**config.mk**
```make
export PLATFORM = ihp-sg13g2
export DESIGN_NAME = dds_write_scheduler
export DESIGN_NICKNAME = d
export VERILOG_FILES = /design/src/rtl/dds_write_scheduler.sv
export SDC_FILE = /design/constraint.sdc
export NUM_CORES = 1
export LEC_CHECK = 0
export BUFFER_PORTS_ARGS = -buffer_cell sg13g2_buf_2
export CAP_MARGIN = 20
export CORE_MARGIN = 20
export CORE_UTILIZATION = 40
export CTS_BUF_LIST = sg13g2_buf_8
export CTS_CLUSTER_SIZE = 7
export DETAILED_ROUTE_END_ITERATION = 6
export HOLD_SLACK_MARGIN = 0.1
export PLACE_DENSITY = 0.76
export RECOVER_POWER = 50
export SLEW_MARGIN = 20
export SYNTH_ARGS = -nofsm -noshare
export SYNTH_HDL_FRONTEND = slang
export SYNTH_SLANG_ARGS = --single-unit
```
**constraint.sdc**
```tcl
create_clock -name DDS_clock -period 1.6 [get_ports DDS_clock]
set_clock_uncertainty 0.15 [all_clocks]
set_input_delay 0.48 -clock DDS_clock [delete_from_list [all_inputs] [get_ports DDS_clock]]
set_output_delay 0.48 -clock DDS_clock [all_outputs]
set_load 0.02 [all_outputs]
```
**src/rtl/dds_write_scheduler.sv**
```systemverilog
// Round-robin arbiter sharing one AD9910 serial register writer among NREQ requesters, with optional IO_UPDATE strobe.
// Latency: grant registers ready one edge after req is seen; ack comes one edge after DONE (8*L+3 cycles for an L-byte frame).
// Backpressure: no grant while the writer reports busy; requesters hold req/data until their one-cycle ack.
module dds_write_scheduler #(
  parameter int NREQ          = 4,
  parameter int MAXLENGTH     = 9,
  parameter int UPDATE_WIDTH  = 4,
  parameter int ISSUE_TIMEOUT = 15,
  localparam int GW = (NREQ > 1) ? $clog2(NREQ) : 1,
  localparam int DW = MAXLENGTH * 8
) (
  input  logic               DDS_clock,
  input  logic               resetbar,
  input  logic [NREQ-1:0]    req,
  input  logic [4*NREQ-1:0]  req_length,
  input  logic [DW*NREQ-1:0] req_data,
  input  logic [NREQ-1:0]    req_update,
  output logic [NREQ-1:0]    ack,
  output logic               err,
  output logic [3:0]         dataLength,
  output logic [DW-1:0]      registerData,
  output logic               registerDataReady,
  input  logic               busy,
  output logic               io_update,
  output logic               sched_busy,
  output logic [GW-1:0]      grant_id
);

  localparam int TW = $clog2(ISSUE_TIMEOUT + 1);
  localparam logic [3:0]    MAXLEN4 = 4'(MAXLENGTH);
  localparam logic [3:0]    UPD4    = 4'(UPDATE_WIDTH);
  localparam logic [TW-1:0] TO_LAST = TW'(ISSUE_TIMEOUT - 1);
  localparam logic [TW-1:0] TO_MAX  = TW'(ISSUE_TIMEOUT);

  typedef enum logic [2:0] {S_IDLE, S_ISSUE, S_WAIT, S_UPDATE, S_DONE} state_t;

  state_t          state, state_n;
  logic [GW-1:0]   rr_ptr, rr_n;
  logic [GW-1:0]   gid_n;
  logic [3:0]      len_n;
  logic [DW-1:0]   data_n;
  logic            rdy_n;
  logic            upd_lat, upd_lat_n;
  logic            err_flag, err_flag_n;
  logic [NREQ-1:0] ack_n;
  logic            err_n;
  logic            io_n;
  logic [3:0]      upd_cnt, upd_cnt_n;
  logic [TW-1:0]   to_cnt, to_cnt_n;

  logic            win_vld;
  logic [GW-1:0]   win_idx;
  logic [GW-1:0]   cand;
  logic [3:0]      win_len;
  logic [DW-1:0]   win_data;
  logic            len_ok;

  // Round-robin pick: scan downward in offset so the lowest offset from rr_ptr wins.
  always_comb begin
    win_vld = 1'b0;
    win_idx = '0;
    cand    = '0;
    for (int k = NREQ - 1; k >= 0; k--) begin
      cand = GW'((int'(rr_ptr) + k) % NREQ);
      if (req[cand]) begin
        win_vld = 1'b1;
        win_idx = cand;
      end
    end
  end

  assign win_len    = req_length[int'(win_idx)*4 +: 4];
  assign win_data   = req_data[int'(win_idx)*DW +: DW];
  assign len_ok     = (win_len != 4'd0) && (win_len <= MAXLEN4);
  assign sched_busy = (state != S_IDLE);

  // Next-state and next-output logic; everything holds unless a state says otherwise.
  always_comb begin
    state_n    = state;
    rr_n       = rr_ptr;
    gid_n      = grant_id;
    len_n      = dataLength;
    data_n     = registerData;
    rdy_n      = registerDataReady;
    upd_lat_n  = upd_lat;
    err_flag_n = err_flag;
    ack_n      = '0;
    err_n      = 1'b0;
    io_n       = io_update;
    upd_cnt_n  = upd_cnt;
    to_cnt_n   = to_cnt;
    case (state)
      S_IDLE: begin
        // Writer still busy (e.g. finishing a frame after reset) blocks any grant.
        if (!busy && win_vld) begin
          gid_n     = win_idx;
          len_n     = win_len;
          data_n    = win_data;
          upd_lat_n = req_update[win_idx];
          rr_n      = (int'(win_idx) == NREQ - 1) ? '0 : win_idx + 1'b1;
          to_cnt_n  = '0;
          if (len_ok) begin
            rdy_n      = 1'b1;
            err_flag_n = 1'b0;
            state_n    = S_ISSUE;
          end else begin
            err_flag_n = 1'b1;
            state_n    = S_DONE;
          end
        end
      end
      S_ISSUE: begin
        if (busy) begin
          rdy_n   = 1'b0;
          state_n = S_WAIT;
        end else if (to_cnt >= TO_LAST) begin
          rdy_n      = 1'b0;
          err_flag_n = 1'b1;
          state_n    = S_DONE;
        end else if (to_cnt != TO_MAX) begin
          to_cnt_n = to_cnt + 1'b1;
        end
      end
      S_WAIT: begin
        // Data stays on the bus until the writer lets go of busy.
        if (!busy) begin
          if (upd_lat) begin
            io_n      = 1'b1;
            upd_cnt_n = UPD4;
            state_n   = S_UPDATE;
          end else begin
            state_n = S_DONE;
          end
        end
      end
      S_UPDATE: begin
        if (upd_cnt <= 4'd1) begin
          io_n      = 1'b0;
          upd_cnt_n = 4'd0;
          state_n   = S_DONE;
        end else begin
          upd_cnt_n = upd_cnt - 4'd1;
        end
      end
      S_DONE: begin
        ack_n[grant_id] = 1'b1;
        err_n           = err_flag;
        err_flag_n      = 1'b0;
        state_n         = S_IDLE;
      end
      default: state_n = S_IDLE;
    endcase
  end

  // State and output registers; reset drops every output at once, mid-frame or not.
  always_ff @(posedge DDS_clock or negedge resetbar) begin
    if (!resetbar) begin
      state             <= S_IDLE;
      rr_ptr            <= '0;
      grant_id          <= '0;
      dataLength        <= '0;
      registerData      <= '0;
      registerDataReady <= 1'b0;
      upd_lat           <= 1'b0;
      err_flag          <= 1'b0;
      ack               <= '0;
      err               <= 1'b0;
      io_update         <= 1'b0;
      upd_cnt           <= '0;
      to_cnt            <= '0;
    end else begin
      state             <= state_n;
      rr_ptr            <= rr_n;
      grant_id          <= gid_n;
      dataLength        <= len_n;
      registerData      <= data_n;
      registerDataReady <= rdy_n;
      upd_lat           <= upd_lat_n;
      err_flag          <= err_flag_n;
      ack               <= ack_n;
      err               <= err_n;
      io_update         <= io_n;
      upd_cnt           <= upd_cnt_n;
      to_cnt            <= to_cnt_n;
    end
  end

endmodule

```
==> impl_metrics.json, run 1 <==
{
  "cts.path.max_buffers": 2,
  "n_antenna_cell": 0,
  "dr_wl_metal4_um": 537,
  "place_congestion": 0.669,
  "violations": "fanout limit, setup timing",
  "power_w": 0.0133,
  "ios": 401,
  "fillers": 1236,
  "start_util": 0.412,
  "ant_nets": 0,
  "pwr-share-comb": 0.482,
  "outcome": "finished, violations left",
  "path_max_fanout": 8,
  "min_period_ns": 1.73,
  "antenna_found_initial": 0,
  "path_depth": 9,
  "io_buffers": 400,
  "yosysWarnings": 1,
  "worstSkewPairLatency_ns": 0.23,
  "hold_viol": 0,
  "grt_max_degree": 17,
  "dp.final_hpwl_um": 28300,
  "layout.area.seq_um2": 4900,
  "period_share": 1.08,
  "holdWs_ns": 0.137,
  "setup_slack_ns": -0.133,
  "hold_class": "flip-flop to flip-flop",
  "rsz0062_at_grt": "true",
  "worst_path_largest_cell_delay_ns": 0.27,
  "dr_wl_metal3_um": 14500,
  "p_leak_nw": 769,
  "wl_per_cell_um": 36.3,
  "drv_fanout": 1,
  "synth.net_count": 717,
  "drc": 0,
  "wirelength_um": 32500,
  "p_seq_frac": 0.411,
  "cpMaxStageDelayCell": "mux4_1",
  "crit_chain": "buf_16 -> nand2b_1 -> o21ai_1 -> a221oi_1 -> buf_8 -> mux4_1 -> o21ai_1 -> nand3b_1 -> a22oi_1",
  "cts-root-buf": "buf_8",
  "syn_inst": 402,
  "fmax_mhz": 577,
  "die_w_um": 203,
  "grt_overflow": 0,
  "die_area_um2": 41300,
  "required_ns": 1.55,
  "synth_seq_cells": 100,
  "power_switching_w": 0.00364,
  "top_layer_used": "Metal4",
  "power_density_nw_per_um2": 835,
  "die_h_um": 203,
  "swShare": 0.274,
  "drv_slew": 0,
  "cp-start-kind": "primary input",
  "cpLargestDelayFamily": "compound AO/OA/AOI/OAI gates",
  "drt_iter0_drc": 179,
  "min_path_cells": 1,
  "fin_util": 0.615,
  "synthToLayoutAreaGrowth_pct": 49.2,
  "clk_transition_reported_paths_ns": 0.03,
  "max_slew_margin": 0.896,
  "num_rows": 42,
  "cts_sinks": 100,
  "drive_gt1_frac": 0.522,
  "maxCapViolCount": 0,
  "tritoncts": "built",
  "routed_via_density": 5.73,
  "intPower_w": 0.00962,
  "final_nets": 1200,
  "grt_pass1_wl_um": 46600,
  "wl_metal2_um": 17400,
  "cts_inserted_buffers": 17,
  "endpoint_kind": "flip-flop",
  "worstMarginPinSlew_ns": 0.260,
  "ys_seq_area_frac": 0.460,
  "crit_buf_inv": 2,
  "synth.distinct_cells": 27,
  "r2r_cells": 8,
  "grt_pass1_vias": 5747,
  "core_um2": 25800,
  "multi_input_area_um2": 5290,
  "p_clk_frac": 0.106,
  "cpMostUsedCell": "o21ai_1",
  "ir_drop_v": 0.0375,
  "worstSetupPathType": "primary input to flip-flop",
  "track_usage": 0.102,
  "nWellTaps": 0,
  "route.vias.total": 5130,
  "syn_area_um2": 10600,
  "drtPass1Iterations": 4,
  "cts-hold-fix-buffers": 0,
  "h-tree-depth": 4,
  "avgSynthCellArea_um2": 26.5,
  "worstPathArrival_ns": 1.68,
  "setup_viol": 74
}
==> final timing paths <==
kind	from	end	slack (ns)
max	req[3]	registerDataReady$_DFFE_PN0P_	-0.13
min	grant_id[0]$_DFFE_PN0P_	ack[2]$_DFF_PN0_	0.14
min reg2reg	grant_id[0]$_DFFE_PN0P_	ack[2]$_DFF_PN0_	0.14
max reg2reg	rr_ptr[1]$_DFFE_PN0P_	registerDataReady$_DFFE_PN0P_	-0.07
max in group asynchronous	resetbar	registerDataReady$_DFFE_PN0P_	0.13
min in group asynchronous	resetbar	registerData[44]$_DFFE_PN0P_	0.43
==> registers in the layout, indices dropped and copies added, names as in the netlist <==
| signal | cells |
|---|---|
| registerDataReady | 1 |
| grant_id | 2 |
| err | 1 |
| err_flag | 1 |
| upd_lat | 1 |
| io_update | 1 |
| to_cnt | 4 |
| dataLength | 4 |
| state | 3 |
| registerData | 72 |
| ack | 4 |
| upd_cnt | 4 |
| rr_ptr | 2 |
==> worst reg2reg max path: cells and delay by family, from the launching register on <==
kind            cells  stage delay, ns
compound gates      4            0.52
mux                 1            0.28
flops               1            0.23
simple gates        2            0.20
buf+inv             1            0.16
==> Yosys cell counts <==
cell | number | area, um^2
a21oi_1 | 13 | 118
and2_1 | 3 | 27.2
nor4_2 | 1 | 21.8
buf_4 | 4 | 58.1
nand3_1 | 7 | 63.5
mux2_1 | 77 | 1400
nor3_1 | 9 | 81.6
a22oi_1 | 4 | 43.4
buf_1 | 11 | 79.8
xnor2_1 | 2 | 29.0
inv_1 | 11 | 59.9
nor2_1 | 19 | 138
o21ai_1 | 15 | 136
a221oi_1 | 2 | 29.0
or2_1 | 1 | 9.07
mux4_1 | 77 | 2930
nand3b_1 | 3 | 38.1
nor2b_1 | 3 | 27.2
nand2_1 | 11 | 79.8
a21o_1 | 2 | 25.4
xor2_1 | 1 | 14.5
dfrbpq_1 | 100 | 4900
or3_1 | 1 | 12.7
buf_2 | 13 | 118
nand2b_1 | 4 | 36.3
and3_1 | 2 | 25.4
buf_8 | 6 | 142
==> logic make-up after synthesis <==
family | count (synthesis) | synth area share
compound gates | 36 | 0.0331
xor+xnor | 3 | 0.00409
buf+inv | 45 | 0.0430
flops | 100 | 0.460
mux | 154 | 0.407
simple gates | 64 | 0.0527
==> metrics by stage <==
step | cells | TNS (ns) | instance area, um^2 | setup WS, ns
after floorplan | 402 | -6.79 | 10600 | -0.138
after global routing | 895 | -11.72 | 15900 | -0.207
after global placement | 861 | -21.30 | 15200 | -0.310
final | 895 | -7.42 | 15900 | -0.133
after detailed placement | 862 | -21.31 | 15200 | -0.362
after CTS | 894 | -2.68 | 15900 | -0.104
==> layout make-up <==
cell class,count,share of cell area
Sequential cell,100,0.309
Multi-Input combinational cell,257,0.333
Clock inverter,12,0.00411
Inverter,11,0.00377
Clock buffer,17,0.0253
Timing Repair Buffer,498,0.325
==> power groups by stage <==
| stage | Sequential (W) | Clock, W | Combinational, W |
|---|---|---|---|
| after detailed placement | 0.00548 | 0 | 0.00621 |
| after global placement | 0.00546 | 0 | 0.00614 |
| after floorplan | 0.00593 | 0 | 0.00342 |
| after global routing | 0.00555 | 0.00154 | 0.00677 |
| after CTS | 0.00546 | 0.00145 | 0.00641 |
| final | 0.00545 | 0.00141 | 0.00640 |
==> layout by cell type, fill, tap and decap left out, types with 9 or more instances in the layout <==
master	instances
a21oi_1	13
buf_1	49
buf_16	12
buf_2	411
buf_8	34
dfrbpq_1	100
inv_1	23
mux2_1	77
mux4_1	77
nand2_1	11
nor2_1	18
nor3_1	9
o21ai_1	15
==> per-layer routing <==
| metal | track usage | vias to the layer above |
|---|---|---|
| Metal5 | 0 | - |
| Metal4 | 0 | 0 |
| Metal3 | 0.167 | 85 |
| Metal2 | 0.251 | 2344 |
| Metal1 | - | 2701 |
==> timing repair <==
| action | CTS | global route |
|---|---|---|
| pin swaps | 3 | 2 |
| gates resized for setup | 13 | 5 |
| setup endpoints to repair | 62 | 76 |
| endpoints found under the hold margin | 0 | 0 |
| setup buffers | 3 | 2 |
| cloned | 0 | 0 |
Power figures use the tool's default switching activity.
==> inputs of run 2 (changes only) <==
--- a/config.mk
+++ b/config.mk
@@ -13,7 +13,7 @@
 export CTS_CLUSTER_SIZE = 7
 export DETAILED_ROUTE_END_ITERATION = 6
 export HOLD_SLACK_MARGIN = 0.1
-export PLACE_DENSITY = 0.76
+export PLACE_DENSITY = 0.73
 export RECOVER_POWER = 50
 export SLEW_MARGIN = 20
 export SYNTH_ARGS = -nofsm -noshare
==> constraint.sdc (replaced) <==
create_clock -name DDS_clock -period 1.7 [get_ports DDS_clock]
set_clock_uncertainty 0.15 [all_clocks]
set_input_delay 0.51 -clock DDS_clock [delete_from_list [all_inputs] [get_ports DDS_clock]]
set_output_delay 0.51 -clock DDS_clock [all_outputs]
set_load 0.02 [all_outputs]
==> run 2 against run 1 <==
  * The run still ends with fanout limit, setup timing unresolved
  * Hold slack lost 0.00094 ns
  * Flip-flop and latch count is the same
  * Via count grew 6.6%
  * Worst setup slack gained 0.042 ns
  * Sequential power shrank 5.9%
  * Sequential share of layout area shrank 1.1 points
  * Clock power shrank 5%
  * Utilization grew 2.2 points
==> impl_metrics.json, run 2 (same netlist as run 1, synthesis figures left out) <==
{
  "dr_wl_metal4_um": 869,
  "dp.final_hpwl_um": 29100,
  "maxCapViolCount": 0,
  "r2r_cells": 8,
  "cp-start-kind": "primary input",
  "track_usage": 0.106,
  "max_slew_margin": 0.894,
  "nWellTaps": 0,
  "cts-root-buf": "buf_8",
  "regMostFlops": "registerData",
  "place_congestion": 0.684,
  "die_h_um": 203,
  "grt_pass1_wl_um": 48200,
  "worstSkewPairLatency_ns": 0.24,
  "wirelength_um": 33700,
  "rr_endpoint": "state[0]$_DFFE_PN0P_",
  "drt_iter0_drc": 236,
  "worstSetupPathType": "primary input to flip-flop",
  "hold_path_end": "ack[2]$_DFF_PN0_",
  "ant_nets": 0,
  "h-tree-depth": 4,
  "antenna_found_initial": 0,
  "routed_via_density": 6.06,
  "drive_gt1_frac": 0.524,
  "hold_viol": 0,
  "required_ns": 1.66,
  "largest_reg_flops": 72,
  "wl_metal2_um": 18500,
  "min_period_ns": 1.79,
  "tritoncts": "built",
  "worstMarginPinSlew_ns": 0.266,
  "cts_inserted_buffers": 17,
  "num_rows": 42,
  "grt_max_degree": 17,
  "period_share": 1.05,
  "clk_transition_reported_paths_ns": 0.03,
  "setup_viol": 73,
  "route.vias.total": 5467,
  "cts-hold-fix-buffers": 0,
  "hold_class": "flip-flop to flip-flop",
  "rsz0062_at_grt": "true",
  "drc": 0,
  "die_w_um": 203,
  "drtPass1Iterations": 4,
  "tns_ns": -3.32,
  "drv_fanout": 1,
  "grt_pass1_vias": 5988,
  "ir_drop_v": 0.0108,
  "min_path_cells": 1,
  "grt_overflow": 0,
  "violations": "fanout limit, setup timing",
  "dr_wl_metal3_um": 14300,
  "power_density_nw_per_um2": 792,
  "io_buffers": 400,
  "drv_slew": 0,
  "worstPathArrival_ns": 1.75,
  "core_um2": 25800,
  "cts_sinks": 100,
  "wl_per_cell_um": 37.4,
  "r2r_setup_slack_ns": -0.01,
  "n_antenna_cell": 0,
  "p_leak_nw": 753,
  "synthToLayoutAreaGrowth_pct": 54.6,
  "endpoint_kind": "flip-flop",
  "final_common_cell": "buf_2",
  "cts.path.max_buffers": 2,
  "die_area_um2": 41300,
  "power_w": 0.0130,
  "r2r_start": "rr_ptr[1]$_DFFE_PN0P_",
  "holdCritStartpoint": "grant_id[0]$_DFFE_PN0P_",
  "fmax_mhz": 558,
  "path_max_fanout": 7,
  "final_cell_mix": "buf_2, dfrbpq_1, mux4_1, mux2_1, buf_1",
  "outcome": "finished, violations left",
  "final_nets": 1207,
  "setup_slack_ns": -0.0918,
  "ios": 401,
  "start_util": 0.412
}
-- run 2: critical path, stage by stage --
cell and delay [ns]:
buf_16 0.05, nand2b_1 0.07, o21ai_1 0.07, a221oi_1 0.25, buf_8 0.17, mux4_1 0.28, nor4_2 0.18, nand3b_1 0.11
a22oi_1 0.06
-- run 2: worst max-delay path by stage --
stage,from,end,slack [ns]
2_1_floorplan,req[3],registerDataReady$_DFFE_PN0P_,-0.07
3_3_place_gp,req[3],registerDataReady$_DFFE_PN0P_,-0.31
3_5_place_dp,req[3],state[0]$_DFFE_PN0P_,-0.33
4_1_cts,req[3],state[0]$_DFFE_PN0P_,-0.08
5_1_grt,req[3],state[2]$_DFFE_PN0P_,-0.17
6_report,req[3],state[0]$_DFFE_PN0P_,-0.09
-- run 2: per-layer routing --
metal / global-route usage / part of all wire / up-vias
Metal1: - / - / 2725
Metal5: 0 / 0.0011 / -
Metal4: 0.00138 / 0.026 / 2
Metal2: 0.268 / 0.55 / 2588
Metal3: 0.165 / 0.42 / 152
-- run 2: power by group --
group | internal, W | switching [W]
Clock | 0.000750 | 0.000591
Sequential | 0.00471 | 0.000422
Combinational | 0.00400 | 0.00255
Total | 0.00946 | 0.00356
-- run 2: cell type report --
| cell class | instances | area (um^2) |
|---|---|---|
| fillers | 1192 | 9380 |
| repair buffers | 505 | 5740 |
| multi-input cells | 257 | 5290 |
| flip-flops and latches | 100 | 4900 |
| clock buffers | 17 | 401 |
| clock inverters | 12 | 65.3 |
| inverters | 11 | 59.9 |
-- run 2: what timing repair did --
item,in CTS,in global routing
setup buffers,2,8
setup endpoints to repair,60,74
resized for setup,21,20
pin swaps,3,0
-- run 2: per-stage QoR --
step	util	hold WS, ns	setup slack [ns]	instances	cell area, um^2
2_1_floorplan	-	0.112	-0.0677	402	10600
3_3_place_gp	0.593	0.118	-0.313	865	15300
4_1_cts	0.623	0.140	-0.0818	896	16100
3_5_place_dp	0.593	0.129	-0.334	865	15300
5_1_grt	0.637	0.156	-0.165	902	16400
6_report	0.637	0.136	-0.0918	902	16400
==> inputs of run 3 (changes only) <==
--- a/config.mk
+++ b/config.mk
@@ -9,7 +9,6 @@
 export CAP_MARGIN = 20
 export CORE_MARGIN = 20
 export CORE_UTILIZATION = 40
-export CTS_BUF_LIST = sg13g2_buf_8
 export CTS_CLUSTER_SIZE = 7
 export DETAILED_ROUTE_END_ITERATION = 6
 export HOLD_SLACK_MARGIN = 0.1
==> constraint.sdc (replaced) <==
create_clock -name DDS_clock -period 2.3 [get_ports DDS_clock]
set_clock_uncertainty 0.15 [all_clocks]
set_input_delay 0.69 -clock DDS_clock [delete_from_list [all_inputs] [get_ports DDS_clock]]
set_output_delay 0.69 -clock DDS_clock [all_outputs]
set_load 0.02 [all_outputs]
==> run 3 against run 2 <==
  * The flow finishes with violations (fanout limit)
  * Utilization down 3.9 points
  * Total power down 28%
  * Worst setup slack better by 0.47 ns
  * Cell area down 6.1%
  * Non-clock buffer count down 35
  * Die area unchanged
  * Hold slack better by 0.0012 ns
  * Register-to-register slack better by 0.63 ns
  * Via count down 5.0%
  * First-iteration DRC count down 21%
  * Sequential power down 26%
  * Global-route usage down 0.52 points
  * Critical path type unchanged
==> impl_metrics.json, run 3 (same netlist as run 1, synthesis figures left out) <==
{
  "cts-hold-fix-buffers": 0,
  "pre_cts_ws_ns": 0.0706,
  "power_density_nw_per_um2": 608,
  "drive_gt1_frac": 0.481,
  "rr_endpoint": "registerData[34]$_DFFE_PN0P_",
  "hold_path_end": "to_cnt[0]$_DFFE_PN0P_",
  "clk_transition_reported_paths_ns": 0.03,
  "drv_slew": 0,
  "worstSkewPairLatency_ns": 0.30,
  "wirelength_um": 32000,
  "worstPathArrival_ns": 1.95,
  "cts.path.max_buffers": 2,
  "num_rows": 42,
  "route.vias.total": 5191,
  "io_buffers": 400,
  "core_um2": 25800,
  "cpLargestDelayFamily": "buffers and inverters",
  "die_w_um": 203,
  "crit_chain": "buf_2 -> nand2b_1 -> o21ai_1 -> a221oi_1 -> buf_8 -> buf_8 -> buf_2 -> mux4_1 -> mux2_1",
  "place_congestion": 0.711,
  "die_h_um": 203,
  "r2r_setup_slack_ns": 0.62,
  "worstMarginPinSlew_ns": 0.228,
  "ant_nets": 0,
  "grt_max_degree": 17,
  "h-tree-depth": 4,
  "worstSetupPathType": "primary input to flip-flop",
  "crit_buf_inv": 4,
  "rsz0062_at_grt": "false",
  "min_path_cells": 2,
  "nWellTaps": 0,
  "violations": "fanout limit",
  "grt_pass1_wl_um": 46200,
  "drc": 0,
  "maxCapViolCount": 0,
  "p_leak_nw": 783,
  "ios": 401,
  "n_antenna_cell": 0,
  "endpoint_kind": "flip-flop",
  "cts-root-buf": "buf_8",
  "max_slew_margin": 0.909,
  "fmax_mhz": 522,
  "worst_path_largest_cell_delay_ns": 0.28,
  "r2r_cells": 8,
  "final_common_cell": "buf_2",
  "tritoncts": "built",
  "track_usage": 0.100,
  "period_share": 0.834,
  "hold_class": "flip-flop to flip-flop",
  "final_cell_mix": "buf_2, dfrbpq_1, mux4_1, mux2_1, buf_1",
  "dr_wl_metal4_um": 620,
  "antenna_found_initial": 0,
  "final_nets": 1172,
  "required_ns": 2.33,
  "wl_per_cell_um": 37.0,
  "drtPass1Iterations": 4,
  "cts_inserted_buffers": 17,
  "dp.final_hpwl_um": 27900,
  "wl_metal2_um": 17000,
  "synthToLayoutAreaGrowth_pct": 45.1,
  "die_area_um2": 41300,
  "hold_viol": 0,
  "path_max_fanout": 8,
  "post-cts-setup-buffer-count": 0,
  "r2r_start": "rr_ptr[1]$_DFFE_PN0P_",
  "min_period_ns": 1.92,
  "largest_reg_flops": 72,
  "post_cts_resized": 0,
  "regMostFlops": "registerData",
  "grt_overflow": 0,
  "setup_slack_ns": 0.383,
  "cp-start-kind": "primary input",
  "cts_sinks": 100,
  "tns_ns": 0,
  "setup_viol": 0,
  "drt_iter0_drc": 187,
  "routed_via_density": 5.99,
  "start_util": 0.412,
  "dr_wl_metal3_um": 14400,
  "cpMaxStageDelayCell": "mux4_1",
  "outcome": "finished, violations left",
  "holdCritStartpoint": "to_cnt[0]$_DFFE_PN0P_",
  "top_layer_used": "Metal5",
  "grt_pass1_vias": 5837,
  "drv_fanout": 1,
  "ir_drop_v": 0.00745
}
-- run 3: per-layer routing --
metal / vias to the layer above / GRT usage
Metal1: 2652 / -
Metal4: 4 / 0.000745
Metal5: - / 0
Metal2: 2425 / 0.247
Metal3: 110 / 0.164
-- run 3: worst max path at each step --
stage                                          endpoint  cells past startpoint  slack [ns]    from
after CTS                  registerData[34]$_DFFE_PN0P_                      9        0.39  req[3]
after detailed placement   registerData[34]$_DFFE_PN0P_                      9        0.07  req[3]
after global routing      registerDataReady$_DFFE_PN0P_                      9        0.32  req[3]
final                      registerData[34]$_DFFE_PN0P_                      9        0.38  req[3]
after floorplan           registerDataReady$_DFFE_PN0P_                      8        0.34  req[3]
after global placement     registerData[13]$_DFFE_PN0P_                      9        0.09  req[3]
-- run 3: final cells by class --
type,count,area (um^2)
clock buffers,17,749
fillers,1294,10400
clock inverters,12,65.3
flip-flops and latches,100,4900
multi-input cells,257,5290
repair buffers,470,4380
inverters,11,59.9
-- run 3: through the flow --
stage	std cells	total power, W	instance area [um^2]	hold slack (ns)	util
4_1_cts	867	0.00951	15500	0.131	0.600
2_1_floorplan	402	0.00651	10600	0.112	-
6_report	867	0.00939	15400	0.137	0.598
5_1_grt	867	0.00980	15400	0.147	0.598
3_3_place_gp	838	0.00782	14700	0.115	0.569
3_5_place_dp	838	0.00792	14700	0.127	0.569
-- run 3: power breakdown --
part           internal [W]  total (W)  switching [W]
Sequential          0.00349    0.00378       0.000298
Clock               0.00106    0.00157       0.000513
Combinational       0.00230    0.00403        0.00174
Total               0.00684    0.00939        0.00255
-- run 3: worst min-delay path: cells and delay by family, from the launching register on --
| kind | cells | cell delay, ns |
|---|---|---|
| flops | 1 | 0.18 |
| compound gates | 1 | 0.05 |
| simple gates | 1 | 0.03 |
